<file path="src/rtl/sudoku_pkg.sv">
// ---------------------------------------------------------------------------
// sudoku_pkg
//   Shared constants and types for the backtracking Sudoku solver blocks.
//   Grid layout: cell i occupies bits [9i+8:9i]; bit k set = digit k+1 legal.
//   Contents:
//     GRID_W, CELL_W, NCELLS, IDX_W, POSS_W  - grid geometry
//     POSS_SOLVED                            - minPoss code for "no open cell"
//     MAX_GUESS                              - most guesses one cell can take
//     guessState_t                           - guess_iter FSM states
//     satIncCnt()                            - saturating guess counter step
// ---------------------------------------------------------------------------
package sudoku_pkg;

   localparam int CELL_W = 9;
   localparam int NCELLS = 81;
   localparam int GRID_W = CELL_W * NCELLS;
   localparam int IDX_W  = 7;
   localparam int POSS_W = 4;

   localparam logic [POSS_W-1:0] POSS_SOLVED = 4'hF;
   localparam logic [3:0]        MAX_GUESS   = 4'd9;

   typedef enum logic [2:0] {
      ST_IDLE,
      ST_LOAD,
      ST_PRESENT,
      ST_WAIT,
      ST_DONE
   } guessState_t;

   // A cell never has more than nine candidates, so the count stops at nine.
   function automatic logic [3:0] satIncCnt(input logic [3:0] cnt);
      return (cnt >= MAX_GUESS) ? cnt : cnt + 4'd1;
   endfunction

endpackage

</file>
<file path="src/rtl/guess_iter_lowest_bit9.sv">
// ---------------------------------------------------------------------------
// lowest_bit9
//   Combinational lowest-set-bit finder for a 9-bit candidate mask.
//   Ports:
//     mask   in  9  candidate mask, bit k = digit k+1
//     oneHot out 9  mask with only its lowest set bit kept (0 if mask==0)
//     digit  out 4  position of that bit plus one, 1..9 (0 if mask==0)
//     none   out 1  mask has no bit set
// ---------------------------------------------------------------------------
module lowest_bit9
   import sudoku_pkg::*;
(
   input  logic [CELL_W-1:0] mask,
   output logic [CELL_W-1:0] oneHot,
   output logic [3:0]        digit,
   output logic              none
);

   // Scan from the top down so the last hit, i.e. the lowest bit, wins.
   always_comb begin
      // NOTE: every output gets a default first so no path leaves a latch.
      oneHot = '0;
      digit  = '0;
      for (int k = CELL_W - 1; k >= 0; k--) begin
         if (mask[k]) begin
            oneHot    = '0;
            oneHot[k] = 1'b1;
            digit     = 4'(k + 1);
         end
      end
      none = (mask == '0);
   end

endmodule

</file>
<file path="src/rtl/guess_iter.sv">
// ---------------------------------------------------------------------------
// guess_iter
//   Branch-guess generator for the backtracking solver. Captures a grid and
//   the cell with the fewest candidates, then presents copies of the grid
//   with that cell forced to one candidate, lowest digit first, advancing on
//   each retry until the solver commits or the candidates run out.
//   Ports:
//     clk        in   1    clock
//     rst        in   1    asynchronous active-low reset
//     start      in   1    capture inGrid/minIdx/minPoss (IDLE only)
//     inGrid     in   729  flattened grid
//     minIdx     in   7    selected cell, 0..80
//     minPoss    in   4    candidate count; 4'hF solved, 0 contradiction
//     out_valid  out  1    guess grid valid (PRESENT)
//     out_ready  in   1    solver takes the guess
//     outGrid    out  729  captured grid with cell guessIdx one-hot
//     guessIdx   out  7    cell being guessed
//     guessVal   out  4    guessed digit 1..9
//     guessCnt   out  4    guesses issued for this cell
//     retry      in   1    last guess failed, try the next candidate
//     commit     in   1    last guess held, release the block
//     solved     out  1    pulse: grid had no unresolved cell
//     exhausted  out  1    pulse: contradiction or candidates used up
//     busy       out  1    not IDLE
// ---------------------------------------------------------------------------
module guess_iter #(
   parameter int NCELLS = sudoku_pkg::NCELLS,
   parameter int CELL_W = sudoku_pkg::CELL_W
) (
   input  logic                             clk,
   input  logic                             rst,
   input  logic                             start,
   input  logic [NCELLS*CELL_W-1:0]         inGrid,
   input  logic [sudoku_pkg::IDX_W-1:0]     minIdx,
   input  logic [sudoku_pkg::POSS_W-1:0]    minPoss,
   output logic                             out_valid,
   input  logic                             out_ready,
   output logic [NCELLS*CELL_W-1:0]         outGrid,
   output logic [sudoku_pkg::IDX_W-1:0]     guessIdx,
   output logic [3:0]                       guessVal,
   output logic [3:0]                       guessCnt,
   input  logic                             retry,
   input  logic                             commit,
   output logic                             solved,
   output logic                             exhausted,
   output logic                             busy
);

   import sudoku_pkg::*;

   localparam int GW = NCELLS * CELL_W;

   guessState_t       state;
   guessState_t       stateNext;

   logic [GW-1:0]     gridQ;      // grid as captured at start
   logic [CELL_W-1:0] remMask;    // candidates not yet handed out
   logic              doneSolved; // which pulse DONE drives

   logic [CELL_W-1:0] startMask;
   logic              startSolved;
   logic              startBad;

   logic [CELL_W-1:0] lowHot;
   logic [3:0]        lowDigit;
   logic              lowNone;
   logic [GW-1:0]     loadGrid;

   // Mask of the selected cell straight from the incoming grid. An index
   // past the last cell matches nothing and reads as an empty mask.
   always_comb begin
      startMask = '0;
      for (int i = 0; i < NCELLS; i++) begin
         if (minIdx == IDX_W'(i)) begin
            startMask = inGrid[i*CELL_W +: CELL_W];
         end
      end
   end

   // Solved takes priority: 4'hF means there is no cell to inspect at all.
   assign startSolved = (minPoss == POSS_SOLVED);
   assign startBad    = (minPoss == '0) || (minIdx >= IDX_W'(NCELLS)) ||
                        (startMask == '0);

   lowest_bit9 uLowest (
      .mask   (remMask),
      .oneHot (lowHot),
      .digit  (lowDigit),
      .none   (lowNone)
   );

   // Guess grid: every cell passes through except the guessed one, which
   // is replaced by the lowest remaining candidate as a one-hot value.
   for (genvar g = 0; g < NCELLS; g++) begin : gCell
      assign loadGrid[g*CELL_W +: CELL_W] =
         (guessIdx == IDX_W'(g)) ? lowHot : gridQ[g*CELL_W +: CELL_W];
   end

   // State register.
   always_ff @(posedge clk or negedge rst) begin
      if (!rst) begin
         state <= ST_IDLE;
      end else begin
         state <= stateNext;
      end
   end

   // Next state and state-decoded outputs.
   always_comb begin
      stateNext = state;
      out_valid = 1'b0;
      busy      = 1'b1;
      solved    = 1'b0;
      exhausted = 1'b0;
      case (state)
         ST_IDLE: begin
            busy = 1'b0;
            if (start) begin
               stateNext = (startSolved || startBad) ? ST_DONE : ST_LOAD;
            end
         end
         ST_LOAD: begin
            stateNext = ST_PRESENT;
         end
         ST_PRESENT: begin
            out_valid = 1'b1;
            if (out_ready) begin
               stateNext = ST_WAIT;
            end
         end
         ST_WAIT: begin
            // Commit is checked first so it wins over a simultaneous retry.
            if (commit) begin
               stateNext = ST_IDLE;
            end else if (retry) begin
               stateNext = lowNone ? ST_DONE : ST_LOAD;
            end
         end
         ST_DONE: begin
            solved    = doneSolved;
            exhausted = !doneSolved;
            stateNext = ST_IDLE;
         end
         default: begin
            stateNext = ST_IDLE;
         end
      endcase
   end

   // Datapath registers.
   always_ff @(posedge clk or negedge rst) begin
      if (!rst) begin
         // NOTE: the wide grid registers are reset too, so outGrid reads 0
         // after reset rather than stale contents from an aborted search.
         gridQ      <= '0;
         outGrid    <= '0;
         remMask    <= '0;
         guessIdx   <= '0;
         guessVal   <= '0;
         guessCnt   <= '0;
         doneSolved <= 1'b0;
      end else begin
         // NOTE: non-blocking throughout, so every register here samples
         // the pre-edge values no matter the statement order.
         case (state)
            ST_IDLE: begin
               if (start) begin
                  gridQ      <= inGrid;
                  guessIdx   <= minIdx;
                  remMask    <= startMask;
                  guessCnt   <= '0;
                  doneSolved <= startSolved;
               end
            end
            ST_LOAD: begin
               guessVal <= lowDigit;
               outGrid  <= loadGrid;
            end
            ST_PRESENT: begin
               if (out_ready) begin
                  // remMask is unchanged since LOAD, so lowHot is still the
                  // candidate currently on display.
                  remMask  <= remMask & ~lowHot;
                  guessCnt <= satIncCnt(guessCnt);
               end
            end
            default: begin
            end
         endcase
      end
   end

endmodule

</file>
<file path="config.mk">
export PLATFORM = ihp-sg13g2
export DESIGN_NAME = guess_iter
export DESIGN_NICKNAME = d
export VERILOG_FILES = /design/src/rtl/sudoku_pkg.sv /design/src/rtl/guess_iter_lowest_bit9.sv /design/src/rtl/guess_iter.sv
export SDC_FILE = /design/constraint.sdc
export NUM_CORES = 2
export LEC_CHECK = 0
export CAP_MARGIN = 5
export CORE_UTILIZATION = 60
export CTS_BUF_LIST = sg13g2_buf_4 sg13g2_buf_8
export DETAILED_ROUTE_END_ITERATION = 12
export DONT_BUFFER_PORTS = 1
export GPL_TIMING_DRIVEN = 0
export PLACE_DENSITY = 0.8
export REMOVE_ABC_BUFFERS = 1
export SLEW_MARGIN = 20
export SYNTH_ARGS = -nofsm -noshare
export SYNTH_HDL_FRONTEND = slang
export SYNTH_SLANG_ARGS = --single-unit
</file>
<file path="constraint.sdc">
create_clock -name clk -period 2.6 [get_ports clk]
set_input_delay 0.39 -clock clk [delete_from_list [all_inputs] [get_ports clk]]
set_output_delay 0.39 -clock clk [all_outputs]
set_load 0.1 [all_outputs]
</file>
== Word level (Yosys, flattened, before mapping) ==
Cells that the tools add are included.

* Register bits after elaboration: 1,486
* Input bits: 746
* Output and inout port bits: 748
* Word-level logic and storage cells: 395

* Add/subtract/negate cells: 1
* Magnitude comparators: 2
* Equal/unequal tests: 169
* Muxes and demuxes: 198
* Bitwise logic cells: 2
* Reductions and logical operators: 15

{| class="wikitable"
|+ Operators with widths
! kind !! count
|-
| 9-bit two-way mux || 173
|-
| 7-bit by 6-bit == test with 1-bit output, second input constant || 64
|-
| 7-bit == test, second input constant || 34
|-
| 7-bit by 5-bit == test with 1-bit output, second input constant || 32
|-
| 7-bit by 4-bit == test with 1-bit output, second input constant || 16
|-
| 7-bit by 3-bit == test with 1-bit output, second input constant || 8
|-
| 4-bit two-way mux || 12
|-
| 7-bit by 2-bit == test with 1-bit output, second input constant || 4
|-
| 9-bit zero test || 2
|-
| 3-bit two-way mux || 6
|-
| 9-bit one-hot mux with 2 select lines || 1
|-
| 7-bit by 1-bit == test with 1-bit output, second input constant || 2
|-
| 7-bit zero test || 2
|-
| 3-bit one-hot mux with 4 select lines || 1
|-
| 9-bit bitwise AND || 1
|-
| 9-bit NOT || 1
|-
| 4-bit one-hot mux with 2 select lines || 1
|-
| 7-bit >= comparator, second input constant || 1
|-
| 3-bit by 2-bit == test with 1-bit output, second input constant || 2
|-
| 2-bit != test, second input constant || 3
|-
| 3-bit AND reduction || 2
|-
| 4-bit by 1-bit adder with 4-bit output, second input constant || 1
|-
| 4-bit == test, second input constant || 1
|-
| 4-bit >= comparator, second input constant || 1
|-
| other kinds (11) || 16
|}

== Longest topological paths before layout ==
* Word-level depth: 88
* Depth in mapped cells: 14
* Mapped depth without buffers: 9

== Cells and area by module ==
Synthesis repeated with hierarchy kept, for this count alone.

* Cell total of the unflattened synthesis: 7,128
* Area total of the unflattened synthesis: 132,061.6 sq um

{| class="wikitable"
|+ By module, submodules not included
! module !! instances !! cells an instance !! area each (sq um) !! seq. area each (sq um)
|-
| guess_iter || 1 || 7,096 || 131,778.6 || 72,797.4
|-
| lowest_bit9 || 1 || 32 || 283.0 || 0.0
|}

== Least setup slack after synthesis ==
No wires, ideal clock.

* Kind: in2reg
* Start point: input port minIdx[1] (netlist name)
* End point: register state[2]
* Library setup time: 0.117 ns
* Arrival: 1.705 ns
* Required time: 2.483 ns
* Slack: 0.778 ns
* Cell stages on the path: 13
* Path buffers: 4
* Cell sequence: buf_16 buf_16 nand2_2 buf_16 buf_16 nor4_2 a221oi_1 nand4_1 nor4_2 and4_2 nand3_1 nor3_2 a21o_1

* Longest elaborated chain between the ends: 88
* Elaborated cells on any way between the ends: 170
* Classes of those cells: order compare: 1; eq/ne: 80; mux: 84; reduce/logical: 5

{| class="wikitable"
|+ RTL lines
! element !! RTL line !! RTL
|-
| start: declaration || guess_iter.sv:34 || <nowiki>input logic [sudoku_pkg::IDX_W-1:0] minIdx,</nowiki>
|-
| 7-bit zero test || guess_iter.sv:74 || <nowiki>if (minIdx == IDX_W'(i)) begin</nowiki>
|-
| 9-bit two-way mux (81 in series) || guess_iter.sv:74 ||
|-
| 9-bit zero test || guess_iter.sv:83 || <nowiki>(startMask == '0);</nowiki>
|-
| 1-bit logical OR * || guess_iter.sv:82 || <nowiki>assign startBad = (minPoss == '0) || (minIdx >= IDX_W'(NCELLS)) ||</nowiki>
|-
| 1-bit logical OR * || guess_iter.sv:119 || <nowiki>stateNext = (startSolved || startBad) ? ST_DONE : ST_LOAD;</nowiki>
|-
| 3-bit two-way mux * || guess_iter.sv:119 ||
|-
| 3-bit two-way mux * || guess_iter.sv:118 || <nowiki>if (start) begin</nowiki>
|-
| 3-bit one-hot mux with 4 select lines * || guess_iter.sv:115 || <nowiki>case (state)</nowiki>
|-
| end signal: assignment || guess_iter.sv:104 || <nowiki>state <= stateNext;</nowiki>
|-
| end: declaration || guess_iter.sv:53 || <nowiki>guessState_t state;</nowiki>
|}

Every way passes the cells marked *; elsewhere a longest branch is shown, timed or not. The select of a mux whose other input is x is not followed.
A chain may end at the register's enable or synchronous reset.

== Final worst setup path ==
* Start point: input port minIdx[2] (netlist name)
* End point: register state[2]

Same word-level chain as after synthesis.

==> impl_metrics.yaml <==
outcome:
  outcome: "complete, but fails checks"
  violations: "fanout limit, setup timing"
die:
  core_mm2: 0.217
  die_x_um: 502
  dieArea_mm2: 0.252
  taps: 0
  rows: 123
  io_pins: 1494
  fp.dieH_um: 502
  start_util_pct: 60.4
pwr:
  p_leak_nw: 5380
  netSwitchingFraction_pct: 41.7
  p_switching_mw: 45.3
  pwr-share-seq_pct: 65.1
  p_per_area_mw_per_mm2: 717
  clockPowerShare_pct: 12.3
  power_mw: 109
  ir_drop_v: 0.0142
  combPwrFrac_pct: 22.6
  p_int_mw: 63.4
timing:
  worst_pin_slew_ps: 933
  max_slew_margin_pct: 62.8
  setup-violations-final: 47
  post-route-period-util_pct: 104
  finalMaxSlewViolations: 0
  maxClockFrequency_ghz: 0.370
  finalClockSkew_ps: 29.9
  hold_violations: 0
  rsz0062_at_grt: "yes"
  drv_fanout: 2
  fin_ws_ps: -104
  fin_setup_tns_ps: -923
  post-route-min-period_ps: 2700
grt:
  antenna_found_initial: 27
  gr-total-overflow: 0
  grtUsageTotal_pct: 30.0
  grt_pass1_vias: 65338
  grt_max_degree: 438
  grt_pass1_wl_um: 777000
drt:
  dr_wl_metal3_um: 266000
  drtAntennaViolNets: 0
  route.metal4.wl_um: 117000
  wl_per_cell_um: 73.6
  vias: 77633
  wl_um: 633000
  firstDrtPassIters: 6
  first_iter_violations: 12541
  drc: 0
  wirelength_metal2_um: 224000
  viasPerCell: 9.03
worst_hold_path:
  min_path_type: "in -> async"
run:
  cap_viol_max_count: 0
layout:
  drive_above_1_share_pct: 6.94
  nNetsFinal: 9161
  area_growth_pct: 15.7
  finish.instance_area_mm2: 0.152
placed_design:
  hpwl_um: 450000
  placed_cell_area_mm2: 0.129
  gp_congestion: 0.638
  io_buffers: 0
yosys:
  synth_area_mm2: 0.131
  avgSynthCellArea_um2: 18.7
  yosysWarnings: 1
  synth_cells: 6998
  yosysMostFrequentCell: "dfrbpq_1"
  synth_top_area_share_pct: 55.6
  synth-seq-cells: 1486
  synth_cell_types: 36
  synth-main-ff-cell: "dfrbpq_1"
  yosysSeqAreaShare_pct: 55.6
  ys_top_cells_by_area: "dfrbpq_1, mux2_1, a21oi_1"
  yosys.area.top_type: "dfrbpq_1"
  synthTopCellsByCount: "dfrbpq_1, nand2_1, mux2_1"
clock_tree:
  clock_latency_ps: 510
  h-tree-depth: 5
  clock-root-buffer: "buf_8"
  cts_buffers: 237
  cts_max_path_buffers: 4
  path_clk_slew_ps: 40
  clock-sinks: 1486
  cts_tree: "built"
setup_path:
  critPathMaxFanout: 105
  cp.required_ps: 2990
  rr_worst_depth: 9
  slowest_delay_ps: 390
  slowest_stage: "nand4_1"
  r2r_slack_ps: -60
  cp.arrival_ps: 3090
  r2r-start: "guessIdx[4]"
  setup.worst_path.end_class: "register"
  critical_path_class: "in -> reg"
  critPathLaunchType: "input pin"
  r2r_end: "outGrid[444]"
  path_cells: "nor2_1 > buf_2 > buf_1 > buf_2 > nand3_1 > nand4_1 > o21ai_1 > nand3_1 > nor4_2 > nand3_1 > nor3_2 > a21o_1"
  crit_top_cell: "nand3_1"
==> critical path: cells and delay by family <==
kind | cells | cell delay, ps
simple gates | 7 | 1510
buf+inv | 3 | 720
compound gates | 2 | 390
==> cell families after synthesis <==
| group | count (synthesis) | synth area share [%] |
|---|---|---|
| AOI/OAI and AO/OA | 1815 | 13.0 |
| buffers and inverters | 731 | 6.24 |
| DFF | 1486 | 55.6 |
| muxes | 814 | 11.3 |
| and+or+nand+nor | 2152 | 13.9 |
==> power groups by stage <==
stage / Combinational, mW / Sequential, mW / Clock, mW
5_1_grt: 25.4 / 71.0 / 13.6
6_report: 24.6 / 70.7 / 13.4
2_1_floorplan: 16.7 / 65.4 / 0
4_1_cts: 22.1 / 70.1 / 12.6
3_5_place_dp: 21.1 / 70.3 / 0
3_3_place_gp: 16.1 / 57.2 / 0
==> what timing repair did <==
action                     CTS  global route
pin swaps                   49            49
hold buffers               729             3
hold endpoints to repair   728             3
setup buffers               41            24
gates resized for setup    243           129
setup endpoints to repair  672           482
==> flip-flops by register name, summed over array words and instances, names as in the netlist <==
signal and count:
state 3, gridQ 729, outGrid 729, doneSolved 1, guessIdx 7, guessCnt 4, guessVal 4, remMask 9
==> cell type report <==
type | instances | area [um2]
clock buffers | 241 | 5680
inverters | 26 | 171
diodes | 173 | 942
flip-flops and latches | 1486 | 72800
repair buffers | 1883 | 21500
fillers | 8779 | 65400
multi-input cells | 4781 | 50300
clock inverters | 10 | 72.6
==> worst max-delay path by stage <==
stage	cells after the start	slack [ps]	from	end
2_1_floorplan	3	-17580	state[0]	outGrid[100]
3_5_place_dp	14	-2380	minIdx[1]	state[0]
3_3_place_gp	3	-27250	state[0]	outGrid[542]
6_report	12	-100	minIdx[2]	state[2]
5_1_grt	14	-90	minIdx[1]	state[0]
4_1_cts	10	0.09	guessIdx[4]	outGrid[323]
==> metal layers <==
layer   up-vias  track usage (%)  share of wire, %
Metal1    28524                -                 -
Metal2    37154             61.0                35
Metal3    10107             47.8                42
Metal4     1848             10.5                18
Metal5        -             2.30               4.3
==> through the flow <==
stage                     util [%]  setup slack [ps]  hold WS, ps  std cells
final                         69.9              -104         18.5       8600
after global routing          69.5             -91.5        -33.6       8458
after CTS                     68.3            0.0875         11.4       8189
after detailed placement      59.7             -2380          275       7176
after global placement        56.7            -27250          270       6293
after floorplan                  -            -17580          260       6293
==> layout by cell type (no fill, tap or decap), types with 6 or more instances in the layout <==
| master | instances |
|---|---|
| buf_8 | 271 |
| nor3_2 | 12 |
| nand2b_1 | 24 |
| and2_1 | 18 |
| a22oi_1 | 207 |
| nor2_1 | 321 |
| nor3_1 | 37 |
| nor2b_1 | 483 |
| nor4_2 | 19 |
| dfrbpq_2 | 8 |
| buf_1 | 936 |
| a21oi_1 | 772 |
| antennanp | 173 |
| nand3b_1 | 16 |
| and2_2 | 8 |
| nand2_2 | 11 |
| dlygate4sd3_1 | 732 |
| nor2_2 | 34 |
| o21ai_1 | 778 |
| a21oi_2 | 12 |
| mux2_1 | 814 |
| and4_1 | 22 |
| nand2_1 | 809 |
| nand3_1 | 182 |
| and3_1 | 21 |
| or4_1 | 6 |
| inv_1 | 31 |
| buf_2 | 132 |
| buf_4 | 49 |
| a21o_1 | 25 |
| and4_2 | 6 |
| or2_1 | 19 |
| nand4_1 | 49 |
| a221oi_1 | 19 |
| nor4_1 | 38 |
| dfrbpq_1 | 1478 |
Note: power is estimated with default switching activity, not from simulation.
